File: src/rtl/encoder_fec_conv_pkg.sv
// Shared types and constants for the K=7 rate-1/2 convolutional encoder.
// No logic here; latency and backpressure live in the modules.
package encoder_fec_pck;

  localparam int CONV_K = 7;
  localparam int CONV_TAIL = CONV_K - 1;
  localparam logic [CONV_K-1:0] CONV_G0 = 7'b1111001;
  localparam logic [CONV_K-1:0] CONV_G1 = 7'b1011011;

  typedef enum logic [2:0] {
    IDLE  = 3'd0,
    FETCH = 3'd1,
    LOAD  = 3'd2,
    SHIFT = 3'd3,
    TAIL  = 3'd4,
    DONE  = 3'd5
  } conv_state_e;

  typedef logic [1:0] sym_t;

endpackage

File: src/rtl/encoder_fec_conv_core.sv
// Generator core: {c0,c1} is combinational from {b, s}; s shifts one bit per
// advance strobe, so the caller controls backpressure by withholding i_adv.
module conv_core_k7
  import encoder_fec_pck::*;
#(
  parameter int K = CONV_K,
  parameter logic [K-1:0] G0 = CONV_G0,
  parameter logic [K-1:0] G1 = CONV_G1
) (
  input  logic i_clk,
  input  logic i_rst,
  input  logic i_clr,
  input  logic i_adv,
  input  logic i_b,
  output sym_t o_sym
);

  logic [K-2:0] r_s;
  logic [K-1:0] w_win;

  // r_s[K-2] is the most recent past bit, so the window lines up with the MSB tap.
  assign w_win = {i_b, r_s};
  assign o_sym = {^(w_win & G0), ^(w_win & G1)};

  always_ff @(posedge i_clk) begin
    if (i_rst) begin
      r_s <= '0;
    end else if (i_clr) begin
      r_s <= '0;
    end else if (i_adv) begin
      r_s <= {i_b, r_s[K-2:1]};
    end
  end

endmodule

File: src/rtl/encoder_fec_conv.sv
// Frame-level FEC encoder: fetches bytes (2-cycle fetch), emits one symbol per cycle plus K-1 tail symbols.
// Symbols hold under !sym_ready; en=0 lets a presented symbol finish but starts nothing new.
module encoder_fec_conv
  import encoder_fec_pck::*;
#(
  parameter int DATA_W = 8,
  parameter int K = CONV_K,
  parameter logic [K-1:0] G0 = CONV_G0,
  parameter logic [K-1:0] G1 = CONV_G1,
  parameter int FRAME_BYTES = 16
) (
  input  logic              clk,
  input  logic              rst,
  input  logic              en,
  input  logic              req,
  output logic              ack,
  input  logic              buff_empty,
  output logic              rd_en_buff,
  input  logic [DATA_W-1:0] rd_data,
  output logic              sym_valid,
  output logic [1:0]        sym_data,
  input  logic              sym_ready,
  output logic              busy
);

  localparam int LP_BW = $clog2(DATA_W);
  localparam int LP_TW = $clog2(K);
  localparam logic [LP_BW-1:0] LP_LAST_BIT = LP_BW'(DATA_W - 1);
  localparam logic [LP_TW-1:0] LP_LAST_TAIL = LP_TW'(K - 2);
  localparam logic [15:0] LP_LAST_BYTE = 16'(FRAME_BYTES - 1);

  conv_state_e r_state;
  conv_state_e w_nxt;

  logic [DATA_W-1:0] r_byte_reg;
  logic [LP_BW-1:0]  r_bit_cnt;
  logic [15:0]       r_byte_cnt;
  logic [LP_TW-1:0]  r_tail_cnt;
  logic              r_busy;
  logic              r_armed;
  logic              r_hold;

  logic w_rd;
  logic w_valid;
  logic w_accept;
  logic w_start;
  logic w_ack;
  logic w_b;
  logic w_last_bit;
  logic w_last_byte;
  logic w_last_tail;
  sym_t w_sym;

  assign w_last_bit  = (r_bit_cnt == LP_LAST_BIT);
  assign w_last_byte = (r_byte_cnt == LP_LAST_BYTE);
  assign w_last_tail = (r_tail_cnt == LP_LAST_TAIL);
  assign w_b         = (r_state == SHIFT) ? r_byte_reg[DATA_W-1] : 1'b0;

  always_ff @(posedge clk) begin
    if (rst) begin
      r_state <= IDLE;
    end else begin
      r_state <= w_nxt;
    end
  end

  // r_hold keeps a presented-but-unaccepted symbol valid even if en drops.
  always_comb begin
    w_nxt    = r_state;
    w_rd     = 1'b0;
    w_valid  = 1'b0;
    w_accept = 1'b0;
    w_start  = 1'b0;
    w_ack    = 1'b0;
    case (r_state)
      IDLE: begin
        if (en && req && r_armed) begin
          w_start = 1'b1;
          w_nxt   = FETCH;
        end
      end
      FETCH: begin
        if (en && !buff_empty) begin
          w_rd  = 1'b1;
          w_nxt = LOAD;
        end
      end
      LOAD: begin
        w_nxt = SHIFT;
      end
      SHIFT: begin
        w_valid = en | r_hold;
        if (w_valid && sym_ready) begin
          w_accept = 1'b1;
          if (w_last_bit) begin
            w_nxt = w_last_byte ? TAIL : FETCH;
          end
        end
      end
      TAIL: begin
        w_valid = en | r_hold;
        if (w_valid && sym_ready) begin
          w_accept = 1'b1;
          if (w_last_tail) begin
            w_nxt = DONE;
          end
        end
      end
      DONE: begin
        w_ack = 1'b1;
        w_nxt = IDLE;
      end
      default: begin
        w_nxt = IDLE;
      end
    endcase
  end

  always_ff @(posedge clk) begin
    if (rst) begin
      r_byte_reg <= '0;
      r_bit_cnt  <= '0;
      r_byte_cnt <= '0;
      r_tail_cnt <= '0;
      r_busy     <= 1'b0;
      r_armed    <= 1'b1;
      r_hold     <= 1'b0;
    end else begin
      r_hold <= w_valid & ~sym_ready;
      if (w_start) begin
        r_byte_cnt <= '0;
        r_busy     <= 1'b1;
      end
      if (r_state == LOAD) begin
        r_byte_reg <= rd_data;
        r_bit_cnt  <= '0;
      end
      // The byte register shifts left so the next input bit is always its MSB.
      if (w_accept && (r_state == SHIFT)) begin
        r_byte_reg <= {r_byte_reg[DATA_W-2:0], 1'b0};
        r_bit_cnt  <= r_bit_cnt + LP_BW'(1);
        if (w_last_bit) begin
          r_byte_cnt <= r_byte_cnt + 16'd1;
          r_tail_cnt <= '0;
        end
      end
      if (w_accept && (r_state == TAIL)) begin
        r_tail_cnt <= r_tail_cnt + LP_TW'(1);
      end
      if (w_ack) begin
        r_busy  <= 1'b0;
        r_armed <= 1'b0;
      end else if (!req) begin
        r_armed <= 1'b1;
      end
    end
  end

  conv_core_k7 #(
    .K  (K),
    .G0 (G0),
    .G1 (G1)
  ) u_core (
    .i_clk (clk),
    .i_rst (rst),
    .i_clr (w_start),
    .i_adv (w_accept),
    .i_b   (w_b),
    .o_sym (w_sym)
  );

  assign ack        = w_ack;
  assign rd_en_buff = w_rd;
  assign sym_valid  = w_valid;
  assign sym_data   = w_valid ? w_sym : 2'b00;
  assign busy       = r_busy;

endmodule

File: config.mk
export PLATFORM = asap7
export DESIGN_NAME = encoder_fec_conv
export DESIGN_NICKNAME = d
export VERILOG_FILES = /design/src/rtl/encoder_fec_conv_pkg.sv /design/src/rtl/encoder_fec_conv_core.sv /design/src/rtl/encoder_fec_conv.sv
export SDC_FILE = /design/constraint.sdc
export NUM_CORES = 1
export LEC_CHECK = 0
export BUFFER_PORTS_ARGS = -buffer_cell BUFx2_ASAP7_75t_R
export CAP_MARGIN = 10
export CORE_MARGIN = 1.2
export CORE_UTILIZATION = 45
export CORNER = TC
export CTS_CLUSTER_DIAMETER = 8
export DETAILED_ROUTE_END_ITERATION = 7
export PLACE_DENSITY_LB_ADDON = 0.25
export SLEW_MARGIN = 40
export SYNTH_ARGS = -nofsm -noshare
export SYNTH_HDL_FRONTEND = slang
export SYNTH_SLANG_ARGS = --single-unit
File: constraint.sdc
# times in ps, capacitances in fF
create_clock -name clk -period 330 [get_ports clk]
set_input_delay 16.5 -clock clk [delete_from_list [all_inputs] [get_ports clk]]
set_output_delay 16.5 -clock clk [all_outputs]
set_load 1 [all_outputs]
File: asap7_excerpts/config.mk
# Excerpt of asap7/config.mk
# A value set with ?= is a default, which the design's own settings replace.
export DONT_USE_CELLS          = *x1p*_ASAP7* *xp*_ASAP7*
export DONT_USE_CELLS          += SDF* ICG*
export IO_PLACER_H             ?= M4
export IO_PLACER_V             ?= M5
export PLACE_DENSITY ?= 0.60
export MIN_ROUTING_LAYER       ?= M2
export MIN_CLK_ROUTING_LAYER   ?= M4
export MAX_ROUTING_LAYER       ?= M7
File: asap7_excerpts/tech.lef
# Excerpt of asap7/lef/asap7_tech_1x_201209.lef
LAYER M1
  TYPE ROUTING ;
  DIRECTION VERTICAL ;
  PITCH 0.036 ;
  WIDTH 0.018 ;
END M1
LAYER M2
  TYPE ROUTING ;
  DIRECTION HORIZONTAL ;
  WIDTH 0.018 ;
  PITCH 0.045 0.036 ;
END M2
LAYER M3
  TYPE ROUTING ;
  DIRECTION VERTICAL ;
  PITCH 0.036 ;
  WIDTH 0.018 ;
END M3
LAYER M4
  TYPE ROUTING ;
  DIRECTION HORIZONTAL ;
  PITCH 0.048 ;
  WIDTH 0.024 ;
END M4
LAYER M5
  TYPE ROUTING ;
  DIRECTION VERTICAL ;
  PITCH 0.048 ;
  WIDTH 0.024 ;
END M5
LAYER M6
  TYPE ROUTING ;
  DIRECTION HORIZONTAL ;
  PITCH 0.064 ;
  WIDTH 0.032 ;
END M6
LAYER M7
  TYPE ROUTING ;
  DIRECTION VERTICAL ;
  PITCH 0.064 ;
  WIDTH 0.032 ;
  TYPE ROUTING ;
  DIRECTION VERTICAL ;
END M7
# Excerpt of asap7/lef/asap7sc7p5t_28_R_1x_220121a.lef
SITE asap7sc7p5t
  CLASS CORE ;
  SIZE 0.054 BY 0.270 ;
END asap7sc7p5t
File: asap7_excerpts/setRC.tcl
# Excerpt of asap7/setRC.tcl
# kohm/um and fF/um, for estimates until the routed wires are extracted.
set_layer_rc -layer M2 -resistance 4.62311E-02 -capacitance 1.84542E-01
set_layer_rc -layer M3 -resistance 3.63251E-02 -capacitance 1.53955E-01
set_layer_rc -layer M4 -resistance 2.03083E-02 -capacitance 1.89434E-01
set_layer_rc -layer M5 -resistance 1.93005E-02 -capacitance 1.71593E-01
set_layer_rc -layer M6 -resistance 1.18619E-02 -capacitance 1.76146E-01
set_layer_rc -layer M7 -resistance 1.25311E-02 -capacitance 1.47030E-01
set_wire_rc -signal -resistance 3.23151E-02 -capacitance 1.73323E-01
set_wire_rc -clock -resistance 5.13971E-02 -capacitance 1.44549E-01
File: asap7_excerpts/cells.lib
/* An excerpt, not the whole library; the values are those that the flow read. Cells: for some kinds
   of gate, the type with the most instances after synthesis of the first run. Some cells of the
   worst setup path after synthesis of the first run are included. Delay tables are given for some
   arcs of that path. All files have the units and conditions of the first. Other cells, attributes
   and tables are omitted. */
/* asap7/lib/NLDM/asap7sc7p5t_INVBUF_RVT_TT_nldm_220122.lib.gz */
library (asap7sc7p5t_INVBUF_RVT_TT_nldm_211120) {
  delay_model : table_lookup;
  capacitive_load_unit (1,ff);
  leakage_power_unit : "1pW";
  time_unit : "1ps";
  voltage_unit : "1V";
  nom_temperature : 25;
  nom_voltage : 0.7;
  operating_conditions (PVT_0P7V_25C) {
    process : 1;
    temperature : 25;
    voltage : 0.7;
  }
  cell (INVx1_ASAP7_75t_R) {
    area : 0.04374;
    leakage_power () {
      value : 51.1588;
    }
    pin (Y) {
      direction : output;
      function : "!A";
    }
    pin (A) {
      direction : input;
      capacitance : 0.619928;
    }
  }
}
/* asap7/lib/NLDM/asap7sc7p5t_SEQ_RVT_TT_nldm_220123.lib */
library (asap7sc7p5t_SEQ_RVT_TT_nldm_220123) {
  lu_table_template (delay_template_7x7) {
    variable_1 : input_net_transition;
    variable_2 : total_output_net_capacitance;
  }
  cell (DFFHQNx1_ASAP7_75t_R) {
    area : 0.2916;
    leakage_power () {
      value : 229.737;
    }
    pin (QN) {
      direction : output;
      function : "IQN";
      timing () {
        related_pin : "CLK";
        timing_sense : non_unate;
        timing_type : rising_edge;
        cell_fall (delay_template_7x7) {
          index_1 ("5, 10, 20, 40, 80, 160, 320");
          index_2 ("0.72, 1.44, 2.88, 5.76, 11.52, 23.04, 46.08");
          values ( \
            "45.3965, 50.6291, 58.9449, 71.3712, 92.0028, 130.155, 205.035", \
            "47.1353, 52.3665, 60.6831, 73.1098, 93.7363, 131.906, 206.78", \
            "50.4067, 55.6394, 63.9543, 76.3841, 97.0178, 135.181, 210.049", \
            "56.0443, 61.2689, 69.5821, 82.014, 102.663, 140.816, 215.688", \
            "63.7522, 69.0054, 77.3232, 89.7627, 110.403, 148.556, 223.446", \
            "74.2208, 79.4393, 87.7537, 100.194, 120.85, 159.017, 233.905", \
            "88.24, 93.4425, 101.744, 114.199, 134.848, 173.039, 247.907" \
          );
        }
      }
    }
    pin (CLK) {
      direction : input;
      capacitance : 0.474736;
    }
    pin (D) {
      direction : input;
      capacitance : 0.558822;
    }
    ff (IQN,IQNN) {
      clocked_on : "CLK";
      next_state : "!D";
    }
  }
}
/* asap7/lib/NLDM/asap7sc7p5t_SIMPLE_RVT_TT_nldm_211120.lib.gz */
library (asap7sc7p5t_SIMPLE_RVT_TT_nldm_211120) {
  lu_table_template (delay_template_7x7_x1) {
    variable_1 : input_net_transition;
    variable_2 : total_output_net_capacitance;
  }
  cell (AND2x4_ASAP7_75t_R) {
    area : 0.1458;
    pin (Y) {
      direction : output;
      function : "(A * B)";
      timing () {
        related_pin : "B";
        timing_sense : positive_unate;
        timing_type : combinational;
        cell_rise (delay_template_7x7_x1) {
          index_1 ("5, 10, 20, 40, 80, 160, 320");
          index_2 ("2.88, 5.76, 11.52, 23.04, 46.08, 92.16, 184.32");
          values ( \
            "18.6756, 22.2682, 28.5449, 40.2857, 63.2685, 109.031, 200.424", \
            "20.1789, 23.7591, 30.0405, 41.7883, 64.7817, 110.548, 201.936", \
            "23.3771, 26.9482, 33.2286, 44.9868, 67.9941, 113.772, 205.17", \
            "28.2726, 31.9331, 38.3142, 50.109, 73.11, 118.879, 210.289", \
            "34.775, 38.4717, 44.768, 56.6828, 79.77, 125.643, 216.998", \
            "43.2358, 47.1337, 53.5716, 65.3114, 88.4222, 134.665, 225.958", \
            "53.4335, 57.8262, 64.5998, 76.3532, 99.2799, 145.099, 236.736" \
          );
        }
      }
    }
    pin (A) {
      direction : input;
      capacitance : 1.02282;
    }
    pin (B) {
      direction : input;
      capacitance : 0.986417;
    }
  }
  cell (NAND2x1_ASAP7_75t_R) {
    area : 0.08748;
    leakage_power () {
      value : 91.2355;
    }
    pin (Y) {
      direction : output;
      function : "(!A) + (!B)";
    }
    pin (A) {
      direction : input;
      capacitance : 0.990183;
    }
    pin (B) {
      direction : input;
      capacitance : 0.990331;
    }
  }
  cell (OR3x1_ASAP7_75t_R) {
    area : 0.08748;
    leakage_power () {
      value : 98.7865;
    }
    pin (Y) {
      direction : output;
      function : "(A) + (B) + (C)";
    }
    pin (A) {
      direction : input;
      capacitance : 0.591509;
    }
    pin (B) {
      direction : input;
      capacitance : 0.553062;
    }
    pin (C) {
      direction : input;
      capacitance : 0.553348;
    }
  }
}
# Cells and area after synthesis of the first run, for the excerpt's cell types
[synth_cells_by_type] lib_cell="DFFHQNx1" count=42 total_area_um2=12.247
[synth_cells_by_type] lib_cell="INVx1" count=27 total_area_um2=1.181
[synth_cells_by_type] lib_cell="NAND2x1" count=25 total_area_um2=2.187
[synth_cells_by_type] lib_cell="OR3x1" count=23 total_area_um2=2.012
[synth_cells_by_type] lib_cell="AND2x4" count=1 total_area_um2=0.146
[synth_cells_by_type] lib_cell="other types (23)" count=146 total_area_um2=14.784
[synth_cells_by_type] lib_cell="total" count=264 total_area_um2=32.557

# Worst setup path after synthesis of the first run, arc by arc
# Ideal clock, no wire load.
[synth_launch] path_kind="register to register" launch_clk_at_ps=0.0
[synth_path_arcs] lib_cell="DFFHQNx1" pins="CLK->QN" edges="rise->fall" input_transition_ps=0.0 fanout=6 load_cap_fF=4.41 cell_delay_ps=63.8 t_out_ps=63.8
[synth_path_arcs] lib_cell="OR4x1" pins="A->Y" edges="fall->fall" input_transition_ps=44.6 fanout=5 load_cap_fF=3.23 cell_delay_ps=53.6 t_out_ps=117.5
[synth_path_arcs] lib_cell="OR3x1" pins="C->Y" edges="fall->fall" input_transition_ps=31.3 fanout=3 load_cap_fF=2.58 cell_delay_ps=41.6 t_out_ps=159.0
[synth_path_arcs] lib_cell="OR4x2" pins="D->Y" edges="fall->fall" input_transition_ps=24.5 fanout=6 load_cap_fF=4.80 cell_delay_ps=58.8 t_out_ps=217.8
[synth_path_arcs] lib_cell="OR5x1" pins="E->Y" edges="fall->fall" input_transition_ps=29.3 fanout=1 load_cap_fF=0.96 cell_delay_ps=51.5 t_out_ps=269.3
[synth_path_arcs] lib_cell="XOR2x2" pins="B->Y" edges="fall->rise" input_transition_ps=18.3 fanout=1 load_cap_fF=0.99 cell_delay_ps=36.0 t_out_ps=305.2
[synth_path_arcs] lib_cell="AND2x4" pins="B->Y" edges="rise->rise" input_transition_ps=10.9 fanout=1 load_cap_fF=0.56 cell_delay_ps=17.6 t_out_ps=322.8
[synth_capture] arrival_time_ps=322.8 required_time_ps=315.2 path_slack_ps=-7.6

==> summary by stage, run 1 <==
Floorplan
In this run the horizontal extent of the chip is between 10 and 15 um. The initial core utilization is between 40% and 50%. The floorplan step defined a core boundary enclosing between 60 and 70 um^2. The count of boundary I/O pins is 20. The area of the die is 119 um^2.

The placement row count is 30. The die is ~11 um tall.

Worst setup path
STA puts the critical path data arrival time at 301 ps. The family of cells with the greatest summed delay on the critical path is simple AND/OR/NAND/NOR gates. For this run, the slowest stage of the critical path takes about 61 ps. The most common cell type on the critical path is XNOR2x2_ASAP7_75t_R.

The startpoint class of the critical path is a register. Measured in cells, the most critical reg-to-reg path has a length of 6. The origin of the critical flop-to-flop path is r_byte_cnt[10]$_SDFF_PP0_. The endpoint identified for the worst register-to-register timing path is r_byte_cnt[15]$_SDFF_PP0_. The kind of capture point of the worst setup path is an output port. STA puts the critical path data required time at 314 ps.

The origin of the worst setup path is r_state[2]$_SDFFE_PP0P_. The critical path is of the register to output port type. Walking the worst path, the cells encountered are INVx1 -> OR3x2 -> OR2x2 -> XNOR2x2 -> XNOR2x2 -> AND2x2 -> BUFx2. The number of buffers and inverters on the critical path is 2. The setup check on the worst reg-to-reg path leaves a slack of between 10 and 15 ps.

In this run the worst path has a maximum fanout of 2. The standard cell with the maximum stage delay on the critical path is DFFHQNx1_ASAP7_75t_R.

Drt
The number of antenna-violating nets in the routed design is 0. The total vias in the final route is 2,274. The routed length per instance is between 1.5 and 2 um. In the routed design, unresolved DRC markers number 0. The via density per instance is ~6.2. For this block, the routed nets add up to between 500 and 600 um of wire. In this run, the number of DRC markers left after iteration 0 of detailed routing was 43. The first-pass iteration count of the detailed router is 2.

Timing
The slew at the pin closest to its max-slew limit is around 100 ps. Subtracting the final worst setup slack from the clock period gives roughly 320 ps. The count of final max-slew check failures is 0. The clock arrives with between 5 and 6 ps of skew.

For this run, the top clock speed supported by timing is approximately 3200 MHz. In this run the tightest slew margin relative to its limit is 67.6%. The number of setup violations in the final report is 0. The final sum of negative setup slack is 0 ps.

Setup repair after global routing left no endpoint under its margin. The final number of hold-violating endpoints is 0. The final clock period utilization by the worst path is 96.1%.

Min path
The worst hold path begins at rst. The worst min-delay path class is primary input to register. The number of instances on the worst hold path is 4. The worst hold path terminates at r_byte_cnt[4]$_SDFF_PP0_.

Logic synthesis
Synthesis handed over a netlist of 264 instances. The netlist uses 28 different library cells. The mean cell area of the mapped netlist is 0.123 um^2. The number of warnings issued by yosys is 1. The mapped cell area is about 33 um^2. Synthesis produced a netlist with a net count of 278. The number of synthesized register bits is 42. After synthesis, flip-flops and latches occupy around 38% of the total area.

Global routing
After global routing the overflow that remains totals 0. The number of global-route vias before repair is 2,171. The first global-routing pass estimated around 950 um of wire. Across every metal layer, demand over resource in global routing totals 5.98%. Entering global routing, the biggest net connects 22 pins.

Clocking
The clock passes through at most 2 buffers. The buffer cell driving the clock tree root is BUFx2_ASAP7_75t_R. The clock reaches the later pin of the worst-skew pair after 55 ps. The CTS buffer count is 5.

After clock tree synthesis, the clock-pin slew on the worst setup and hold paths is 39 ps. The number of clock sinks is 42. The TritonCTS clock tree is built. The number of levels the H-tree was split into is 2.

Finish
At the end of the flow, the number of nets in the layout was approximately 320. The count of filler cells inserted in the layout is between 300 and 400. The post-layout utilization of the core is 55.3%. The final cell count without fillers is 364. The total inserted antenna cells is 0. Relative to the synthesized area, the layout overhead comes to 15.9%. The layout cell share with drive strength beyond 1 is 35.2%. The register with the most flip-flops in the layout has 16 of them.

Placed design
Buffers placed on the I/O ports in this run total 19. Once placement completed, the tool counted placed cells totaling roughly 350. The HPWL after detailed placement is slightly above 400 um. At the end of routability-driven placement, the weighted congestion stood at ~0.56.

Power
Power spread over the standard cell area amounts to roughly 7600 nW/um^2. The maximum VDD drop is 0.00219 V. The leakage power is 37.5 nW. The post-route total power is about 0.29 mW.

Job
The number of violations of the max-capacitance limit is 0.

Status
The run finished with clean final reports.
==> final cells by class <==
class | count | area (um^2) | share of cell area (%)
inverters | 27 | 1.18 | 3.13
well taps | 60 | 1.75 | 4.64
multi-input cells | 180 | 18.0 | 47.8
clock buffers | 8 | 0.758 | 2.01
repair buffers | 47 | 3.78 | 10.0
flip-flops and latches | 42 | 12.2 | 32.5
==> what timing repair did <==
| action | CTS | global route |
|---|---|---|
| endpoints found under the hold margin | 3 | 1 |
| setup buffers | 2 | 3 |
| setup endpoints to repair | 2 | 2 |
| hold buffers | 5 | 1 |
| pin swaps | 1 | 3 |
| gates resized for setup | 1 | 2 |
==> where the power goes <==
part / total (mW) / internal, mW / switching, mW / leakage (nW)
Sequential: 0.158 / 0.155 / 0.00266 / 9.21
Clock: 0.0847 / 0.0365 / 0.0482 / 0.853
Combinational: 0.0429 / 0.0208 / 0.0220 / 27.4
Total: 0.286 / 0.213 / 0.0729 / 37.5
==> worst min-delay path, delay by kind of cell <==
family	cells	cell delay (ps)
buf+inv	3	55
compound gates	1	7
==> stage by stage <==
stage	area, um^2	hold WS [ps]	setup WS (ps)
2_1_floorplan	32.6	25.2	2.10
3_3_place_gp	36.0	38.4	20.9
3_5_place_dp	36.0	38.3	17.5
4_1_cts	37.4	0.513	7.92
5_1_grt	37.7	2.17	0.0445
6_report	37.7	4.28	12.9
==> cell usage after synthesis, drive strengths merged <==
cell / instances / area [um^2]
DFFHQN: 42 / 12.2
INV: 27 / 1.18
NAND2: 25 / 2.19
OR3: 23 / 2.01
OA21: 22 / 2.25
NOR2: 19 / 1.66
BUF: 15 / 1.14
AND3: 12 / 1.05
AO21: 11 / 0.962
AOI21: 11 / 1.28
OAI21: 9 / 1.05
AND2: 8 / 0.758
OR4: 7 / 0.729
OA211: 6 / 0.700
OR2: 6 / 0.525
AND4: 5 / 0.510
XNOR2: 4 / 0.642
OR5: 3 / 0.350
XOR2: 3 / 0.481
AND5: 1 / 0.117
AO221: 1 / 0.146
AO32: 1 / 0.117
AOI22: 1 / 0.146
NAND3: 1 / 0.160
NOR3: 1 / 0.160
==> worst max-delay path by stage <==
stage / endpoint / cells past startpoint / slack (ps)
2_1_floorplan: r_byte_cnt[10]$_SDFF_PP0_ / 6 / 2
3_3_place_gp: r_byte_cnt[15]$_SDFF_PP0_ / 6 / 21
3_5_place_dp: r_byte_cnt[15]$_SDFF_PP0_ / 6 / 18
4_1_cts: sym_data[0] / 6 / 8
5_1_grt: sym_data[0] / 7 / 0.04
6_report: sym_data[0] / 7 / 13
==> placed cells by master, fill, tap and decap left out, drive strengths merged <==
master	synthesis	final
AOI22	1	1
XOR2	3	3
OR3	23	23
AOI21	11	11
AO221	1	1
AND2	8	8
OR5	3	3
AO32	1	1
AND4	5	5
AO21	11	11
OAI21	9	9
OA211	6	6
OR2	6	6
OA21	22	22
NAND3	1	1
INV	27	27
AND3	12	12
NAND2	25	25
NOR3	1	1
AND5	1	1
OR4	7	7
BUF	15	55
XNOR2	4	4
DFFHQN	42	42
NOR2	19	19
==> routing by layer <==
metal	GRT usage (%)	vias to the layer above	routed length (um)
M3	10.9	94	257
M1	-	973	-
M7	0	-	0
M2	14.4	1193	256
M4	1.89	14	39
M5	1.93	0	15
M6	0	0	0
==> logic make-up after synthesis <==
logic type	after synthesis	share of synthesized area (%)
and+or+nand+nor	111	31.4
AOI/OAI and AO/OA	62	20.4
DFF	42	37.6
buffers and inverters	42	7.12
xor gates and xnor gates	7	3.45
No activity file was read; power rests on OpenSTA's default activity.
==> run 2: changes to the inputs <==
ABC_AREA = 1   (was default)
==> run 2 against run 1 <==
  * Critical path depth increased by 1
  * Non-clock buffer count increased by 3
  * Combinational power increased to 3.0 times the previous value
  * Setup slack improved by 2.5 ps
  * Clock-buffer cell count unchanged
  * Wire length increased by 20%
  * Utilization decreased by 2.5 points
  * Final cell count increased by 21%
  * Die area increased by 17%
  * Largest cell class unchanged
==> summary by stage, run 2 <==
Status
The flow ran to the end, and the final reports show no timing, DRC or antenna violations.

Global routing
The global-route wire length before repair came to 1160 um (+22%). The number of global-route vias before repair was 2,636 (+21%). The largest net degree at the start of global routing is 15 (-32%). The total routing resource utilization after global routing is 6.30% (+0.33 points). The overall overflow remaining after global route is 0 (unchanged).

Clocking
The worst-case clock buffer depth is 2 (unchanged). The clock transition at the registers of the reported paths is 39 ps (about the same). The number of levels the H-tree was split into is 2 (unchanged). The buffer cell driving the clock tree root is BUFx2_ASAP7_75t_R. The clock network latency to the later pin of the worst-skew pair was 54 ps (about the same). The CTS buffer count is 5 (unchanged). The number of clock sinks was 42 (unchanged). The TritonCTS clock tree is built.

Logic synthesis
The commonest cells after synthesis are 44 x NAND2x1_ASAP7_75t_R, 43 x NOR2x1_ASAP7_75t_R, 42 x DFFHQNx1_ASAP7_75t_R. The leading cell type by number of instances after synthesis is NAND2x1_ASAP7_75t_R. By area the synthesized netlist is led by DFFHQNx1_ASAP7_75t_R 31%, NAND2x1_ASAP7_75t_R 9.7%, NOR2x1_ASAP7_75t_R 9.5%. The post-synthesis instance total was 327 (+24%).

The largest area contributor in the synthesized netlist is DFFHQNx1_ASAP7_75t_R. The mapped cell area came to 39.8 um^2 (+22%). The post-synthesis net count was 341 (+23%). The count of different cell masters after synthesis was 28 (unchanged). The number of synthesized register bits is 42 (unchanged). The mean cell area of the mapped netlist was 0.122 um^2 (-1.4%).

The number of warnings issued by yosys came to 1 (unchanged). The top flip-flop cell by instance count after synthesis is DFFHQNx1_ASAP7_75t_R. The sequential cell area fraction in the yosys report is 30.8% (-6.8 points). The post-synthesis async set-or-reset flop share came to 0% (unchanged).

The area share of the largest cell type after synthesis is 30.8% (-6.8 points).

Floorplan
The area of the placeable core is 85.8 um^2 (+26%). The horizontal die dimension is 11.8 um (+8.2%). The count of boundary I/O pins is 20 (unchanged).

The area of the die is 139 um^2 (+17%). The height of the die came to 11.8 um (+8.2%). The placement row count is 34 (+13%).

The initial core utilization is 46.4% (-1.4 points).

Placed design
The HPWL after detailed placement is 520 um (+26%). The worst slack at placement is 18.6 ps (+1.11 ps). The number of buffer cells added on primary ports was 19 (unchanged). The last weighted congestion value of the routability-driven placer was 0.596 (+5.6%).

Timing
The clock skew after layout is 5.44 ps (-0.249 ps). The slew at the pin closest to its max-slew limit is 122 ps (+18.6 ps). The upper clock frequency limit came to 3180 MHz (+0.81%). The final number of hold-violating endpoints is 0 (unchanged). The hold slack is 5.65 ps (+1.37 ps).

The count of final max-slew check failures is 0 (unchanged). The worst max-slew margin expressed relative to the limit is 61.8% (-5.8 points). The final sum of negative setup slack is 0 ps (unchanged). The final clock period utilization by the worst path is 95.3% (-0.77 points). The final worst setup slack is 15.4 ps (+2.53 ps). The post-layout minimum cycle time is 315 ps (-2.53 ps). Setup repair after global routing left no endpoint under its margin. The number of setup violations in the final report was 0 (unchanged).

Drt
The routed length per instance is 1.54 um (-1.3%). The number of DRC violations after detailed-routing iteration 0 is 82 (+91%). The post-detailed-routing wire length came to 682 um (+20%). The via density per instance is 6.29 (+0.68%). The DRC violation count after routing is 0 (unchanged). The number of antenna-violating nets in the routed design came to 0 (unchanged). The first-pass iteration count of the detailed router is 4 (+2). The total vias in the final route is 2,780 (+22%).

Worst setup path
The worst setup path is launched from a register. The maximum single-stage delay on the critical path was 84 ps (+22 ps). STA classifies the critical path endpoint as an output port. The arrival time at the worst endpoint is 298 ps (-3 ps). The worst setup slack for register-to-register paths came to 25 ps (+11 ps).

The highest fanout seen on the critical path is 5 (+3). Grouping stages by cell kind, the critical path spends the most delay in flip-flops. The critical path goes through BUFx3 -> NOR2x2 -> NOR2x2 -> INVx1 -> OA21x2 -> INVx1 -> NOR2x1 -> BUFx2.

The buffer and inverter count on the worst path is 4 (+2). The standard cell with the maximum stage delay on the critical path is DFFHQNx2_ASAP7_75t_R. The endpoint required time on the critical path came to 314 ps (about the same).

The startpoint-to-endpoint class of the critical path is register to output port.

Finish
The layout net count is 387 (+22%). The combined area of the multi-input logic cells is 24.4 um^2 (+35%). The total inserted antenna cells came to 0 (unchanged). The count of filler cells inserted in the layout is 459 (+23%). The area taken by flip-flops and latches was 12.3 um^2 (+0.24%). Compared with the post-synthesis result, the final layout area differs by 14.0%. The library cell used most frequently in the layout, excluding fill and tap cells, is BUFx2_ASAP7_75t_R. The library cells used most frequently in the layout, excluding fill and tap cells, are 47 x BUFx2_ASAP7_75t_R, 44 x NAND2x1_ASAP7_75t_R, 42 x NOR2x1_ASAP7_75t_R.

The layout cell share with drive strength beyond 1 came to 27.3% (-7.9 points). The flip-flop count of the largest register after layout is 16 (unchanged).

Min path
The path class of the tightest hold or removal check is primary input to register.

Power
The leakage power is 39.6 nW (+5.6%). The post-route total power came to 0.388 mW (+36%). The power per cell area is 8560 nW/um^2 (+13%).

The maximum VDD drop is 0.00263 V (+20%).

Job
The number of violations of the max-capacitance limit is 0 (unchanged).
run 2: repair_timing:
action / 4_1_cts / 5_1_grt
hold buffers: 20 / 2
pin swaps: 0 / 1
endpoints found under the setup margin: 2 / 2
setup buffers: 0 / 3
cloned: 0 / 0
gates resized for setup: 1 / 2
endpoints found under the hold margin: 14 / 2
run 2: cell type report:
type | instances | area share [%]
Multi-Input combinational cell | 229 | 53.8
Inverter | 45 | 4.70
Clock buffer | 8 | 1.67
Tap cell | 68 | 4.38
Timing Repair Buffer | 50 | 8.33
Sequential cell | 42 | 27.1
run 2: path summary, 6_finish.rpt:
| check | startpoint | end | cells past startpoint |
|---|---|---|---|
| worst max register to register | r_bit_cnt[0]$_SDFFE_PP0P_ | r_byte_cnt[7]$_SDFF_PP0_ | 7 |
| worst min register to register | u_core.r_s[2]$_SDFFE_PP0P_ | u_core.r_s[1]$_SDFFE_PP0P_ | 1 |
| worst min-delay path | rd_data[0] | r_byte_reg[0]$_SDFFE_PP0P_ | 4 |
| worst max-delay path | r_state[2]$_SDFFE_PP0P_ | sym_data[0] | 8 |
run 2: kinds of logic (layout without fill, tap and decap cells):
group | count (synthesis) | in the layout | synth area share, %
xor+xnor | 7 | 7 | 2.82
buf+inv | 56 | 103 | 7.99
simple gates | 138 | 138 | 34.6
compound gates | 84 | 84 | 23.8
flops | 42 | 42 | 30.8
run 2: power breakdown:
part / internal (mW) / switching, mW / total, mW
logic: 0.0464 / 0.0821 / 0.129
registers: 0.166 / 0.00755 / 0.174
clock network: 0.0366 / 0.0490 / 0.0856
run 2: layer usage:
| layer | global-route usage [%] | vias up | share of wire (%) | wire [um] |
|---|---|---|---|---|
| M1 | - | 1147 | - | - |
| M2 | 14.2 | 1511 | 41 | 283 |
| M3 | 12.9 | 106 | 49 | 332 |
| M4 | 1.82 | 16 | 7.3 | 50 |
| M5 | 1.73 | 0 | 2.2 | 15 |
| M6 | 0 | 0 | 0 | 0 |
| M7 | 0 | - | 0 | 0 |
run 2: through the flow:
step	util (%)	std cells	cell area (um^2)
after CTS	52.3	437	44.8
final	52.8	442	45.3
after global placement	49.7	409	42.6
after global routing	52.8	442	45.3
after detailed placement	49.7	409	42.6
after floorplan	-	327	39.8
run 2: worst register-to-register path, stage delays in order, from the launching register on:
cell and delay (ps):
DFFHQNx1_ASAP7_75t_R 77, NOR2x2_ASAP7_75t_R 26, NAND2x1_ASAP7_75t_R 35, INVx2_ASAP7_75t_R 25, NAND2x2_ASAP7_75t_R 48, INVx3_ASAP7_75t_R 34, AO21x1_ASAP7_75t_R 32, AOI21x1_ASAP7_75t_R 13
==> run 3: changes to the inputs <==
CORE_UTILIZATION = 55   (was 45)
GPL_TIMING_DRIVEN = 0   (was default)
SYNTH_HIERARCHICAL = 1   (was default)
SYNTH_MINIMUM_KEEP_SIZE = 0   (was default)
==> run 3 against run 2 <==
  * Total power grew 44%
  * Via count grew 0.14%
  * Area after synthesis grew 1.8%
  * Critical path type unchanged
==> summary by stage, run 3 <==
Worst setup path
The arrival time at the worst endpoint was 308 ps (+10 ps). The kind of capture point of the worst setup path is an output port. Grouping stages by cell kind, the critical path spends the most delay in simple AND/OR/NAND/NOR gates.

The startpoint class of the critical path is a register. The critical path goes through BUFx12 -> NAND3x2 -> NOR2x2 -> XOR2x1 -> NAND2x1 -> AOI21x1 -> NOR2x2 -> AND2x2 -> BUFx3. The buffer and inverter count on the worst path is 2 (-2). The maximum single-stage delay on the critical path was 60 ps (-24 ps). The endpoint required time on the critical path is 314 ps (about the same). For this design, the slowest cell found on the critical path is DFFHQNx1_ASAP7_75t_R. The critical path is of the register to output port type. The most common cell type on the critical path is NOR2x2_ASAP7_75t_R. The highest fanout seen on the critical path was 4 (-1).

Drt
The first-pass iteration count of the detailed router is 3 (-1). The post-detailed-routing wire length is 678 um (-0.59%). The wire length on M3 came to 332 um (unchanged). The total routed wire length on the M2 layer is 285 um (+0.71%).

The routed length per instance was 1.52 um (-1.5%). The DRC violation count after routing came to 0 (unchanged). The wire length on M4 came to 41 um (-18%). The number of antenna-violating nets in the routed design is 0 (unchanged).

The number of DRC violations after detailed-routing iteration 0 is 42 (-49%). The total vias in the final route is 2,784 (+0.14%). The via density per instance is 6.24 (-0.75%).

Logic synthesis
After synthesis, the most frequently instantiated cells are 46 x INVx1_ASAP7_75t_R, 42 x DFFHQNx1_ASAP7_75t_R, 41 x NOR2x1_ASAP7_75t_R. Of all cell types, the one taking the most synthesized area is DFFHQNx1_ASAP7_75t_R. Ranked by total cell area, the synthesized netlist is headed by DFFHQNx1_ASAP7_75t_R 30%, NOR2x1_ASAP7_75t_R 8.9%, NAND2x1_ASAP7_75t_R 8.4%. By instance count, the leading cell after synthesis is INVx1_ASAP7_75t_R.

The mapped cell area is 40.5 um^2 (+1.8%). The top flip-flop cell by instance count after synthesis is DFFHQNx1_ASAP7_75t_R. The post-synthesis instance total is 333 (+1.8%). The area share of the largest cell type after synthesis is 30.2% (-0.55 points). The sequential cell area fraction in the yosys report is 30.2% (-0.55 points).

The post-synthesis net count is 347 (+1.8%). The post-synthesis async set-or-reset flop share is 0% (unchanged). The number of synthesized register bits was 42 (unchanged). The mean cell area of the mapped netlist is 0.122 um^2 (about the same). The count of different cell masters after synthesis is 33 (+18%).

The number of warnings issued by yosys is 33 (+32).

Floorplan
The initial core utilization is 56.7% (+10 points). The placement row count came to 31 (-8.8%). The area of the placeable core is 71.4 um^2 (-17%). The area of the die is 121 um^2 (-13%). The count of boundary I/O pins is 20 (unchanged). The height of the die is 11.0 um (-6.9%). The horizontal die dimension is 11.0 um (-6.9%).

Global routing
The number of global-route vias before repair is 2,617 (-0.72%). The largest net degree at the start of global routing is 14 (-1). The global-route wire length before repair is 1140 um (-1.6%). The overall overflow remaining after global route is 0 (unchanged). The total routing resource utilization after global routing is 6.99% (+0.68 points).

Timing
The final clock period utilization by the worst path came to 98.4% (+3.1 points). The slew at the pin closest to its max-slew limit is 67.4 ps (-54.9 ps). The number of setup violations in the final report is 0 (unchanged).

The post-layout minimum cycle time was 325 ps (+10.1 ps). The upper clock frequency limit is 3080 MHz (-3.1%). The hold slack is 7.60 ps (+1.95 ps).

The count of final max-slew check failures was 0 (unchanged). The final sum of negative setup slack is 0 ps (unchanged). The worst max-slew margin expressed relative to the limit is 78.9% (+17 points). The final number of hold-violating endpoints is 0 (unchanged). Setup repair after global routing could not meet its margin everywhere. The final worst setup slack is 5.33 ps (-10.1 ps). The clock skew after layout is 5.66 ps (+0.222 ps).

Finish
The combined area of the multi-input logic cells came to 24.7 um^2 (+1.3%). The layout cell share with drive strength beyond 1 is 31.3% (+4.0 points). Leaving out fill and tap cells, the most frequent cell in the layout is INVx1_ASAP7_75t_R. The area taken by flip-flops and latches is 12.2 um^2 (-0.24%).

The layout-stage area growth over the synthesis result is 15.7%. The layout net count is 397 (+2.6%). The area of all placed cells without fillers is 46.8 um^2 (+3.3%). The total inserted antenna cells is 0 (unchanged). The count of filler cells inserted in the layout is 395 (-14%).

The flip-flop count of the largest register after layout is 16 (unchanged). In the layout the commonest cells are 46 x INVx1_ASAP7_75t_R, 43 x BUFx2_ASAP7_75t_R, 42 x DFFHQNx1_ASAP7_75t_R.

Placed design
The last weighted congestion value of the routability-driven placer was 0.566 (-5.1%). The worst slack at placement was 38.4 ps (+19.7 ps). The post-place instance area is 43.7 um^2 (+2.5%).

The number of buffer cells added on primary ports is 19 (unchanged). The HPWL after detailed placement was 500 um (-4.0%).

Min path
The tightest min-delay check is of the primary input to register type.

Clocking
The number of levels the H-tree was split into was 2 (unchanged). The buffer cell driving the clock tree root is BUFx2_ASAP7_75t_R. The clock network latency to the later pin of the worst-skew pair is 56 ps (+2 ps).

The worst-case clock buffer depth is 2 (unchanged). The TritonCTS clock tree is built. The CTS buffer count was 5 (unchanged). The number of clock sinks is 42 (unchanged). The clock transition at the registers of the reported paths is 40 ps (about the same).

Power
The post-route total power is 0.557 mW (+44%). The power per cell area is 11,900 nW/um^2 (+39%). The maximum VDD drop came to 0.00385 V (+47%).

The leakage power is 42.1 nW (+6.3%).

Status
The flow ran to the end, and the final reports show no timing, DRC or antenna violations.

Job
The number of violations of the max-capacitance limit was 0 (unchanged).
[run 3: cell types whose count changed after synthesis, moves of 7 or more]
cell	delta
AND2x2_ASAP7_75t_R	+8
OA21x2_ASAP7_75t_R	+8
AOI21x1_ASAP7_75t_R	-12
INVx1_ASAP7_75t_R	+9
AO32x1_ASAP7_75t_R	+7
[run 3: path summary, 6_finish.rpt]
kind	from	end	slack, ps	cells after the start
hold / removal	rd_data[0]	r_byte_reg[0]$_SDFFE_PP0P_	8	4
setup reg to reg	r_state[2]$_SDFFE_PP0P_	u_core/r_s[5]$_SDFFE_PP0P_	24	10
hold reg to reg	r_byte_cnt[5]$_SDFF_PP0_	r_byte_cnt[5]$_SDFF_PP0_	59	1
setup / recovery	r_state[2]$_SDFFE_PP0P_	sym_data[1]	5	9
[run 3: kinds of logic (layout without fill, tap and decap cells)]
kind of cell | after synthesis | after routing | synth area share, %
xor+xnor | 3 | 3 | 1.22
simple gates | 150 | 150 | 39.1
buf+inv | 62 | 113 | 8.86
compound gates | 76 | 76 | 20.6
flops | 42 | 42 | 30.2
[run 3: timing repair]
action,CTS,global route
hold buffers,13,0
endpoints found under the hold margin,12,0
pin swaps,2,5
gates cloned,0,0
endpoints found under the setup margin,2,2
gates resized for setup,2,2
setup buffers,6,5
[run 3: layout make-up]
cell class,count,share of cell area [%]
timing repair buffer,43,7.19
clock buffer,8,2.40
multi-input combinational,229,52.8
sequential,42,26.2
tap,62,3.86
buffer,10,2.21
inverter,52,5.42
[run 3: per-layer routing]
metal  track usage, %  part of all wire, %
M5               1.87                  2.7
M7                  0                    0
M6                  0                    0
M4               1.38                  6.0
M2               16.6                   42
M3               14.0                   49
[run 3: worst reg2reg max path, delay by kind of cell, from the launching register on]
kind	cells	stage delay, ps
buffers and inverters	5	109
and+or+nand+nor	3	76
DFF	1	60
AOI/OAI and AO/OA	2	50
[run 3: report_power, final]
| group | switching [mW] | total (mW) | leakage (nW) | internal [mW] |
|---|---|---|---|---|
| Combinational | 0.145 | 0.258 | 31.4 | 0.113 |
| Clock | 0.0511 | 0.115 | 1.50 | 0.0635 |
| Sequential | 0.00876 | 0.184 | 9.23 | 0.175 |
[run 3: per-stage QoR]
stage / utilization (%) / std cells
2_1_floorplan: - / 333
3_3_place_gp: 61.2 / 414
3_5_place_dp: 61.2 / 414
4_1_cts: 64.9 / 441
5_1_grt: 65.6 / 446
6_report: 65.6 / 446
